==> src/rtl/seq_scan_pkg.sv <==
// seq_scan_pkg: shared state encoding, default pattern and width constants
package seq_scan_pkg;
  typedef enum logic [1:0] {IDLE, SHIFT, RESP} state_t;
  localparam int DEF_NCH = 4;
  localparam int DEF_W = 16;
  localparam int DEF_PLEN = 4;
  localparam logic [DEF_PLEN-1:0] DEF_PATTERN = 4'b1011;
  localparam int CW = $clog2(DEF_W + 1);
  localparam int PW = $clog2(DEF_W);
  localparam int IW = $clog2(DEF_NCH);
endpackage

==> src/rtl/seq_match_core.sv <==
// seq_match_core: serial Mealy matcher, flags a match on the bit completing PATTERN
module seq_match_core
  import seq_scan_pkg::*;
#(
  parameter int PLEN = DEF_PLEN,
  parameter logic [PLEN-1:0] PATTERN = DEF_PATTERN
) (
  input  logic clk,
  input  logic reset,
  input  logic clr,
  input  logic bit_in,
  input  logic bit_en,
  output logic match
);
  localparam int HW = PLEN - 1;
  localparam int FW = $clog2(PLEN);
  logic [HW-1:0] hist_q, hist_d;
  logic [FW-1:0] fill_q, fill_d;
  // fill counter blocks matches until PLEN-1 real bits are in history
  always_comb begin
    hist_d = clr ? '0 : bit_en ? HW'({hist_q, bit_in}) : hist_q;
    fill_d = clr ? '0 : (bit_en && fill_q != FW'(HW)) ? fill_q + FW'(1) : fill_q;
    match = bit_en && fill_q == FW'(HW) && {hist_q, bit_in} == PATTERN;
  end
  always_ff @(posedge clk) begin
    if (reset) begin
      hist_q <= '0;
      fill_q <= '0;
    end else begin
      hist_q <= hist_d;
      fill_q <= fill_d;
    end
  end
endmodule

==> src/rtl/seq_scan_sched.sv <==
// seq_scan_sched: round-robin scheduler serialising channel words into one
// pattern-match core and reporting count / first-match position per word
module seq_scan_sched
  import seq_scan_pkg::*;
#(
  parameter int NCH = DEF_NCH,
  parameter int W = DEF_W,
  parameter int PLEN = DEF_PLEN,
  parameter logic [PLEN-1:0] PATTERN = DEF_PATTERN,
  localparam int CNT_W = $clog2(W + 1),
  localparam int POS_W = $clog2(W),
  localparam int CH_W = $clog2(NCH)
) (
  input  logic             clk,
  input  logic             reset,
  input  logic [NCH-1:0]   req_valid,
  input  logic [NCH*W-1:0] req_data,
  output logic [NCH-1:0]   req_ready,
  output logic             rsp_valid,
  input  logic             rsp_ready,
  output logic [CH_W-1:0]  rsp_chan,
  output logic [CNT_W-1:0] rsp_count,
  output logic             rsp_hit,
  output logic [POS_W-1:0] rsp_first,
  output logic             busy
);
  state_t state_q, state_d;
  logic [CH_W-1:0] rr_q, rr_d, chan_q, chan_d, rsp_chan_q, rsp_chan_d, gnt;
  logic [W-1:0] word_q, word_d;
  logic [POS_W-1:0] k_q, k_d, first_q, first_d, rsp_first_q, rsp_first_d, first_nx;
  logic [CNT_W-1:0] cnt_q, cnt_d, rsp_count_q, rsp_count_d, cnt_nx;
  logic rsp_hit_q, rsp_hit_d, gnt_ok, take, match;
  // descending scan so the lowest offset from rr_q wins
  always_comb begin
    gnt = '0;
    gnt_ok = 1'b0;
    for (int i = NCH - 1; i >= 0; i--) begin
      if (req_valid[(int'(rr_q) + i) % NCH]) begin
        gnt = CH_W'((int'(rr_q) + i) % NCH);
        gnt_ok = 1'b1;
      end
    end
  end
  assign take = state_q == IDLE && gnt_ok && !reset;
  assign req_ready = take ? NCH'(1) << gnt : '0;
  assign rsp_valid = state_q == RESP;
  assign busy = state_q != IDLE;
  assign rsp_chan = rsp_chan_q;
  assign rsp_count = rsp_count_q;
  assign rsp_hit = rsp_hit_q;
  assign rsp_first = rsp_first_q;
  assign cnt_nx = cnt_q + CNT_W'(match);
  assign first_nx = (match && cnt_q == '0) ? k_q : first_q;
  seq_match_core #(.PLEN(PLEN), .PATTERN(PATTERN)) u_core (
    .clk(clk), .reset(reset), .clr(take), .bit_in(word_q[W-1]),
    .bit_en(state_q == SHIFT), .match(match)
  );
  always_comb begin
    state_d = state_q;
    rr_d = rr_q;
    chan_d = chan_q;
    word_d = word_q;
    k_d = k_q;
    cnt_d = cnt_q;
    first_d = first_q;
    rsp_chan_d = rsp_chan_q;
    rsp_count_d = rsp_count_q;
    rsp_hit_d = rsp_hit_q;
    rsp_first_d = rsp_first_q;
    case (state_q)
      IDLE: if (take) begin
        state_d = SHIFT;
        chan_d = gnt;
        word_d = req_data[int'(gnt)*W +: W];
        k_d = '0;
        cnt_d = '0;
        first_d = '0;
      end
      SHIFT: begin
        word_d = word_q << 1;
        k_d = k_q + POS_W'(1);
        cnt_d = cnt_nx;
        first_d = first_nx;
        if (k_q == POS_W'(W - 1)) begin
          state_d = RESP;
          rsp_chan_d = chan_q;
          rsp_count_d = cnt_nx;
          rsp_hit_d = cnt_nx != '0;
          rsp_first_d = first_nx;
        end
      end
      RESP: if (rsp_ready) begin
        state_d = IDLE;
        rr_d = chan_q == CH_W'(NCH - 1) ? '0 : chan_q + CH_W'(1);
      end
      default: state_d = IDLE;
    endcase
  end
  always_ff @(posedge clk) begin
    if (reset) begin
      state_q <= IDLE;
      rr_q <= '0;
      chan_q <= '0;
      word_q <= '0;
      k_q <= '0;
      cnt_q <= '0;
      first_q <= '0;
      rsp_chan_q <= '0;
      rsp_count_q <= '0;
      rsp_hit_q <= 1'b0;
      rsp_first_q <= '0;
    end else begin
      state_q <= state_d;
      rr_q <= rr_d;
      chan_q <= chan_d;
      word_q <= word_d;
      k_q <= k_d;
      cnt_q <= cnt_d;
      first_q <= first_d;
      rsp_chan_q <= rsp_chan_d;
      rsp_count_q <= rsp_count_d;
      rsp_hit_q <= rsp_hit_d;
      rsp_first_q <= rsp_first_d;
    end
  end
endmodule

==> config.mk <==
export PLATFORM = ihp-sg13g2
export DESIGN_NAME = seq_scan_sched
export DESIGN_NICKNAME = d
export VERILOG_FILES = /design/src/rtl/seq_scan_pkg.sv /design/src/rtl/seq_match_core.sv /design/src/rtl/seq_scan_sched.sv
export SDC_FILE = /design/constraint.sdc
export NUM_CORES = 1
export LEC_CHECK = 0
export ABC_AREA = 1
export BUFFER_PORTS_ARGS = -buffer_cell sg13g2_buf_2
export CAP_MARGIN = 20
export CORE_UTILIZATION = 50
export CTS_BUF_LIST = sg13g2_buf_4 sg13g2_buf_8
export DETAILED_ROUTE_END_ITERATION = 10
export MAX_ROUTING_LAYER = Metal4
export PLACE_DENSITY = 0.78
export SLEW_MARGIN = 20
export SYNTH_ARGS = -nofsm -noshare
export SYNTH_HDL_FRONTEND = slang
export SYNTH_HIERARCHICAL = 1
export SYNTH_SLANG_ARGS = --single-unit
==> constraint.sdc <==
create_clock -name clk -period 1.96 [get_ports clk]
set_clock_uncertainty 0.1 [all_clocks]
set_input_delay 0.098 -clock clk [delete_from_list [all_inputs] [get_ports clk]]
set_output_delay 0.098 -clock clk [all_outputs]
set_load 0.02 [all_outputs]
==> reports/results.txt, run 1 <==
status: finished, final reports clean
r2r setup slk: 0.20 ns
H-Tree Depth: 3
initial cell density of the core: 0.527
share of cells above drive strength 1: 0.253
Min-Delay Path Class: in -> reg
register area share after synthesis: 0.414
final slew viol count: 0
crit-path max cell delay: 0.28 ns
min Tclk post-route: 1.76 ns
Core Box Area: 11700 um^2
Seq pwr share: 0.667
power per cell area: 299 nW/um^2
Synth area leaders: dfrbpq_1 (41%), nand2_1 (11%), a21oi_1 (8.5%)
worst path arrival time: 1.77 ns
I/O pin count: 89
Int Power: 1.80 mW
final hold violations: 0
YS warnings: 4
leading area contributor after synthesis: dfrbpq_1
via/cell ratio: 5.49
clock buffer depth: 2
hold path cells: 5
DR WL/cell: 21.8 um
largest net degree at the start of global routing: 9
first-pass GRT wire length: 21.7 mm
HPWL after detailed placement: 11.0 mm
Leak: 291 nW
most numerous cell in the Yosys netlist: nand2_1
RSZ-0062 raised after global routing: no
Psw: 0.450 mW
Layout Cells excl Fill: 620
most frequent cells after synthesis: nand2_1 (91), a21oi_1 (58), dfrbpq_1 (52)
Initial DRC Count: 160
clk sinks: 52
period utilization: 0.896
root buffer cell: buf_4
Critical Path Stages: 12
clock power share: 0.182
Mapped Avg Cell Area: 13.5 um^2
GRT Total Usage: 0.122
synthesized cell area: 6160 um^2
maximum vdd drop: 3.69 mV
remaining global-route overflow: 0
R2R depth: 12
f_max: 0.569 GHz
Mapped Cells: 455
hold_ws: 0.0420 ns
Max-Cap Viols: 0
Worst slew margin: 0.873
initial antenna violation count: 0
Slew @ Worst Pin: 0.318 ns
placed cell areas: 7320 um^2
Die H: 146 um
Die ar.: 21300 um^2
final setup violation count: 0
cell family with most CP delay: simple AND/OR/NAND/NOR gates
TritonCTS clock tree: built
startpoint type of the worst setup path: register
TritonCTS Buffers: 9
fin area: 7530 um^2
Placed Cells: 604
GP Congestion: 0.701
Post-DRT Antenna Nets: 0
vias in the first global route: 3490
Routed WL: 13.5 mm
crit path cell chain: inv_8, nand2_2, nand2_1, nor2_1, a21o_1, nor2_2, o21ai_1, buf_1, buf_1, nor2_1, nor2_1, nor3_1
# rows: 28
most used cell, CP: nor2_1
Yosys reg bits: 52
Sum Neg Setup Slack: 0 ns
Pre-antenna DRT Iters: 4
Setup CP Type: reg -> reg
Worst path slowest cell: dfrbpq_2
top_reg_cell synth: dfrbpq_1
Worst-path clk slew: 0.05 ns
worst skew pair latency: 0.23 ns
Antenna Cells: 0
die width: 146 um
sw frac: 0.200
total power: 2.25 mW
# Taps: 0
max-fanout violation count: 0
Remaining DRCs: 0
Yosys cell types: 32
Combinational Power Share: 0.151
IO Port Bufs: 88
worst endpoint required time: 1.97 ns
total number of vias: 3403
synth-to-layout area growth: 22.3%
Crit. End Element: register
worst path bufs/invs: 3
top cell type's share of synthesized area: 0.414
Final nets: 689
worst-path fanout max: 8
[layer usage]
layer   vias to the layer above  global-route usage  routed length (um)
Metal3                      104               0.132                5630
Metal5                        -                   -                   0
Metal1                     1799                   -                   -
Metal4                        0            0.000866                 511
Metal2                     1500               0.231                7370
[area by class of cell]
class / count / area, um^2
multi-input cells: 342 / 3130
flip-flops and latches: 52 / 2550
clock inverters: 4 / 21.8
clock buffers: 9 / 131
tie cells: 52 / 377
fillers: 637 / 4160
inverters: 36 / 220
repair buffers: 125 / 1100
[flip-flops by register name, summed over array words and instances (netlist names)]
name / count
u_core/fill_q: 2
first_q: 4
rsp_chan: 2
word_q: 16
u_core/hist_q: 3
k_q: 4
rsp_count: 5
state_q: 2
rsp_first: 4
rsp_hit: 1
chan_q: 2
cnt_q: 5
rr_q: 2
[worst min-delay path, delay by kind of cell]
family,cells,cell delay (ns)
buffers and inverters,1,0.05
and+or+nand+nor,4,0.17
[path summary, 6_finish.rpt]
path | end | startpoint
max | k_q[1] | rr_q[0]
min | word_q[0] | req_data[16]
max reg2reg | k_q[1] | rr_q[0]
min reg2reg | rsp_count[1] | rsp_count[1]
[power groups by stage]
| stage | Combinational [mW] | Sequential, mW | Clock (mW) |
|---|---|---|---|
| 4_1_cts | 0.337 | 1.50 | 0.423 |
| 5_1_grt | 0.382 | 1.50 | 0.460 |
| 2_1_floorplan | 0.225 | 1.52 | 0 |
| 6_report | 0.339 | 1.50 | 0.411 |
| 3_5_place_dp | 0.331 | 1.52 | 0 |
| 3_3_place_gp | 0.324 | 1.52 | 0 |
[metrics by stage]
step	util	setup WS (ns)
final	0.644	0.203
after global routing	0.644	0.0289
after CTS	0.644	0.0923
after detailed placement	0.627	0.105
after global placement	0.627	0.179
after floorplan	-	0.0491
[cells in the final DEF, fill, tap and decap left out, drive strengths merged]
master	instances
xor2	4
dlygate4sd3	2
inv	40
tiehi	52
nor3	4
nand2b	15
nand3b	2
nand4	9
a221oi	1
a21o	1
nor2b	24
o21ai	28
buf	132
nand3	16
nand2	116
a21oi	70
a22oi	5
dfrbpq	52
nor2	41
xnor2	4
nor4	2
[logic make-up (layout without fill, tap and decap cells)]
family                    count (synthesis)  count (layout)  synth area share
DFF                                      52              52             0.414
other                                     2              52           0.00236
buffers and inverters                    59             174            0.0760
and+or+nand+nor                         229             229             0.321
AOI/OAI and AO/OA                       105             105             0.168
xor gates and xnor gates                  8               8            0.0189
[timing repair]
item	in CTS	in global routing
endpoints found under the hold margin	6	0
setup endpoints to repair	1	19
hold buffers	2	0
setup buffers	1	0
gates resized for setup	0	2
pin swaps	1	0
Power figures use the tool's default switching activity.
==> inputs of run 2 (changes only) <==
--- a/config.mk
+++ b/config.mk
@@ -5,13 +5,11 @@
 export SDC_FILE = /design/constraint.sdc
 export NUM_CORES = 1
 export LEC_CHECK = 0
-export ABC_AREA = 1
 export BUFFER_PORTS_ARGS = -buffer_cell sg13g2_buf_2
 export CAP_MARGIN = 20
 export CORE_UTILIZATION = 50
 export CTS_BUF_LIST = sg13g2_buf_4 sg13g2_buf_8
 export DETAILED_ROUTE_END_ITERATION = 10
-export MAX_ROUTING_LAYER = Metal4
 export PLACE_DENSITY = 0.78
 export SLEW_MARGIN = 20
 export SYNTH_ARGS = -nofsm -noshare
==> reports/results.txt, run 2 <==
Post-DRT Antenna Nets: 0
commonest non-fill, non-tap cells in the layout: buf_2 (88), dfrbpq_1 (52), tiehi (52)
clock buffer depth: 2
Min-Delay Path Class: in -> reg
CTS resizes: 0
power per cell area: 287 nW/um^2
clk sinks: 52
Mapped Cells: 412
initial cell density of the core: 0.525
YS warnings: 4
worst endpoint required time: 1.97 ns
f_max: 0.537 GHz
remaining global-route overflow: 0
max FFs per register: 16
r2r setup slk: 0.1 ns
GRT Total Usage: 0.0931
max-fanout violation count: 0
Pre-antenna DRT Iters: 4
most common cell after layout, fill and taps aside: buf_2
worst skew pair latency: 0.24 ns
synth-to-layout area growth: 21.8%
Metal3 Resource Use GR: 0.152
Core Box Area: 11600 um^2
H-Tree Depth: 3
Max-Cap Viols: 0
crit path cell chain: buf_1, nand2b_1, nand2b_1, a221oi_1, buf_1, a221oi_1, dlygate4sd3_1, a21oi_1
# rows: 28
leading area contributor after synthesis: dfrbpq_1
Setup CP Type: reg -> reg
synthesized cell area: 6110 um^2
capture point of the worst path: word_q[9]
Yosys cell types: 39
Leak: 291 nW
RSZ-0062 raised after global routing: no
worst-path fanout max: 8
Placed Cells: 557
crit-path max cell delay: 0.41 ns
Layout Cells excl Fill: 574
root buffer cell: buf_4
register area share after synthesis: 0.417
initial antenna violation count: 0
min Tclk post-route: 1.86 ns
share of cells above drive strength 1: 0.188
IO Port Bufs: 88
total number of vias: 3352
R2R depth: 8
period utilization: 0.949
Mapped Avg Cell Area: 14.8 um^2
grt Metal2 use: 0.229
# Taps: 0
Die ar.: 21200 um^2
largest net degree at the start of global routing: 9
I/O pin count: 89
first-pass GRT wire length: 22.7 mm
Metal4 global-route usage: 0.000218
Setup Fix Bufs, Post-CTS: 0
startpoint type of the worst setup path: register
via/cell ratio: 5.84
most numerous cell in the Yosys netlist: dfrbpq_1
TritonCTS Buffers: 9
Final Util: 0.640
die width: 146 um
maximum vdd drop: 4.15 mV
Worst-path clk slew: 0.06 ns
Worst slew margin: 0.823
TritonCTS clock tree: built
vias in the first global route: 3490
Sum Neg Setup Slack: 0 ns
status: finished, final reports clean
Critical Path Source: rr_q[1]
Die H: 146 um
Initial DRC Count: 208
final hold violations: 0
worst path arrival time: 1.87 ns
top_reg_cell synth: dfrbpq_1
Crit. End Element: register
Final nets: 643
Routed WL: 14.0 mm
top cell type's share of synthesized area: 0.417
final slew viol count: 0
busiest grt layer: Metal2
Yosys reg bits: 52
most flop-heavy register: word_q
fin area: 7440 um^2
GP Congestion: 0.617
DR WL/cell: 24.4 um
RR Endpoint: word_q[9]
most frequent cells after synthesis: dfrbpq_1 (52), nor2_1 (49), a21oi_1 (41)
final setup violation count: 0
Antenna Cells: 0
worst r2r src: rr_q[1]
Remaining DRCs: 0
placed cell areas: 7220 um^2
Slew @ Worst Pin: 0.445 ns
Synth area leaders: dfrbpq_1 (42%), a21oi_1 (6.1%), a221oi_1 (5.9%)
Worst path slowest cell: dlygate4sd3_1
HPWL after detailed placement: 11.6 mm
==> run 2: layer usage <==
layer / vias to the layer above / wire length [um] / share of wire
Metal1: 1762 / - / -
Metal2: 1500 / 7010 / 0.50
Metal3: 88 / 6640 / 0.47
Metal4: 2 / 351 / 0.025
Metal5: - / 11 / 0.00078
==> run 2: per-stage QoR <==
step / worst slack [ns] / hold WS (ns) / total power, mW
global route: 0.00833 / 0.00538 / 2.21
CTS: 0.275 / 0.00222 / 2.14
finish: 0.0990 / 0.0159 / 2.13
floorplan: 0.166 / 0.123 / 1.64
detailed placement: 0.292 / 0.196 / 1.73
global placement: 0.451 / 0.188 / 1.73
==> run 2: where the power goes <==
part	internal [mW]	total, mW	switching [mW]
Clock	0.176	0.410	0.234
Sequential	1.47	1.49	0.0148
Combinational	0.106	0.237	0.131
Total	1.75	2.13	0.380
==> run 2: worst min path at each step <==
stage / start / endpoint / cells after the start
after floorplan: reset / u_core/fill_q[0] / 2
after global placement: u_core/fill_q[1] / u_core/fill_q[1] / 2
after detailed placement: word_q[12] / word_q[12] / 2
after CTS: req_data[25] / word_q[9] / 3
after global routing: reset / chan_q[1] / 3
final: reset / chan_q[1] / 3
==> run 2: kinds of logic after synthesis <==
| logic type | after synthesis | share of synthesized area |
|---|---|---|
| buf+inv | 62 | 0.0844 |
| mux | 7 | 0.0241 |
| flops | 52 | 0.417 |
| other cells | 2 | 0.00238 |
| compound gates | 127 | 0.220 |
| xor+xnor | 6 | 0.0143 |
| simple gates | 156 | 0.238 |
==> run 2: timing repair <==
item,4_1_cts,5_1_grt
endpoints found under the setup margin,0,0
endpoints found under the hold margin,2,1
hold buffers,2,2
==> run 2: cell type report <==
type	count	area, um^2
multi-input cells	296	3030
clock inverters	4	21.8
clock buffers	9	131
fillers	646	4190
inverters	31	176
flip-flops and latches	52	2550
repair buffers	130	1160
tie cells	52	377
==> run 2: critical path: cells and delay by family, from the launching register on <==
kind | cells | cell delay, ns
AOI/OAI and AO/OA | 3 | 0.36
buffers and inverters | 3 | 0.82
DFF | 1 | 0.27
and+or+nand+nor | 2 | 0.17
==> inputs of run 3 (changes only) <==
--- a/config.mk
+++ b/config.mk
@@ -5,12 +5,13 @@
 export SDC_FILE = /design/constraint.sdc
 export NUM_CORES = 1
 export LEC_CHECK = 0
-export BUFFER_PORTS_ARGS = -buffer_cell sg13g2_buf_2
+export BUFFER_PORTS_ARGS = -buffer_cell sg13g2_buf_4
 export CAP_MARGIN = 20
-export CORE_UTILIZATION = 50
+export CORE_ASPECT_RATIO = 0.7
+export CORE_UTILIZATION = 26
 export CTS_BUF_LIST = sg13g2_buf_4 sg13g2_buf_8
 export DETAILED_ROUTE_END_ITERATION = 10
-export PLACE_DENSITY = 0.78
+export PLACE_DENSITY = 0.46
 export SLEW_MARGIN = 20
 export SYNTH_ARGS = -nofsm -noshare
 export SYNTH_HDL_FRONTEND = slang
==> reports/results.txt, run 3 (synthesis results as in run 2) <==
Initial DRC Count: 120
initial cell density of the core: 0.268
Seq pwr share: 0.628
initial antenna violation count: 0
power per cell area: 299 nW/um^2
hold_ws: 0.0756 ns
Post-DRT Antenna Nets: 0
Remaining DRCs: 0
# rows: 33
root buffer cell: buf_8
I/O pin count: 89
r2r setup slk: 0.24 ns
Crit. End Element: register
worst path arrival time: 1.68 ns
worst r2r src: state_q[0]
Pre-antenna DRT Iters: 4
worst path bufs/invs: 1
Metal3 WL: 7.65 mm
Final Util: 0.348
Leak: 960 nW
Antenna Cells: 0
via/cell ratio: 5.56
Slew @ Worst Pin: 0.413 ns
Critical Path Stages: 8
f_max: 0.580 GHz
status: finished, final reports clean
most common cell after layout, fill and taps aside: buf_4
max FFs per register: 16
share of cells above drive strength 1: 0.189
TritonCTS clock tree: built
Critical Path Source: state_q[0]
sw frac: 0.177
Die ar.: 35600 um^2
final slew viol count: 0
remaining global-route overflow: 0
CTS resizes: 0
total number of vias: 3182
Die H: 163 um
Final nets: 641
Setup CP Type: reg -> reg
die width: 218 um
final hold violations: 0
max-fanout violation count: 0
Worst path slowest cell: and4_1
IO Port Bufs: 88
DP Worst Slack: 0.273 ns
TritonCTS Buffers: 9
worst-path fanout max: 7
R2R depth: 8
cell family with most CP delay: simple AND/OR/NAND/NOR gates
HPWL after detailed placement: 12.9 mm
worst skew pair latency: 0.18 ns
most flop-heavy register: word_q
commonest non-fill, non-tap cells in the layout: buf_4 (88), dfrbpq_1 (52), tiehi (52)
total power: 2.38 mW
Worst slew margin: 0.835
H-Tree Depth: 3
final setup violation count: 0
# Taps: 0
setup slack after layout: 0.235 ns
Worst-path clk slew: 0.03 ns
clk sinks: 52
worst endpoint required time: 1.91 ns
Sum Neg Setup Slack: 0 ns
GRT Total Usage: 0.0602
DR WL/cell: 27.1 um
startpoint type of the worst setup path: register
synth-to-layout area growth: 30.1%
crit path cell chain: nand2b_1, inv_2, nand2_2, nor4_2, and4_1, nand2_1, or3_1, a21oi_1
Setup Fix Bufs, Post-CTS: 0
clock buffer depth: 2
first-pass GRT wire length: 24.3 mm
largest net degree at the start of global routing: 9
Int Power: 1.95 mW
Metal2 wire length: 7.74 mm
Min-Delay Path Class: in -> reg
crit-path max cell delay: 0.31 ns
Psw: 0.421 mW
RR Endpoint: cnt_q[4]
capture point of the worst path: cnt_q[4]
Routed WL: 15.5 mm
FILL cells: 1530
vias in the first global route: 3507
Combinational Power Share: 0.112
maximum vdd drop: 4.08 mV
GP Congestion: 0.527
RSZ-0062 raised after global routing: no
Max-Cap Viols: 0
min Tclk post-route: 1.72 ns
Routed Metal4 length: 127 um
clock power share: 0.260
Core Box Area: 22800 um^2
period utilization: 0.880
[run 3: cell count changes in the layout (fill, tap and decap cells not counted), sizes merged]
cell         before  now
dlygate4sd3       4    1
buf             135  136
[run 3: worst reg2reg max path: cells and delay by family (launching register included)]
family | cells | stage delay [ns]
buffers and inverters | 1 | 0.09
AO/OA/AOI/OAI | 1 | 0.07
AND/OR/NAND/NOR | 6 | 1.08
flip-flops | 1 | 0.26
[run 3: per-layer routing]
metal | global-route usage | up-vias | part of all wire
Metal1 | - | 1761 | -
Metal5 | 0 | - | 0
Metal3 | 0.108 | 24 | 0.49
Metal4 | 0 | 0 | 0.0082
Metal2 | 0.135 | 1397 | 0.50
[run 3: per-stage QoR]
stage                     instance area, um^2  std cells
final                                    7950        572
after global routing                     7950        572
after CTS                                7950        572
after detailed placement                 7690        558
after global placement                   7690        558
after floorplan                          6470        462
[run 3: what timing repair did]
item / in CTS / in global routing
endpoints found under the hold margin: 1 / 0
endpoints found under the setup margin: 0 / 0
hold buffers: 1 / 0
[run 3: worst min path at each step]
stage                     depth (start not counted)          endpoint    startpoint
after floorplan                                   2  u_core/fill_q[0]         reset
after detailed placement                          2        word_q[15]         reset
final                                             3        word_q[14]  req_data[46]
after global routing                              3         word_q[7]   req_data[7]
after global placement                            2        word_q[15]         reset
after CTS                                         3        word_q[14]  req_data[46]
[run 3: power by group through the flow]
stage / Clock [mW] / Sequential [mW] / Combinational, mW
global route: 0.675 / 1.49 / 0.297
finish: 0.618 / 1.49 / 0.265
detailed placement: 0 / 1.51 / 0.263
floorplan: 0 / 1.50 / 0.140
CTS: 0.640 / 1.49 / 0.266
global placement: 0 / 1.51 / 0.262
[run 3: layout make-up]
cell class	count	area, um^2	area share
clock buffer	9	212	0.0267
clock inverter	4	21.8	0.00274
inverter	31	176	0.0222
multi-input combinational	296	3030	0.382
sequential	52	2550	0.321
tie	52	377	0.0475
timing repair buffer	128	1580	0.199
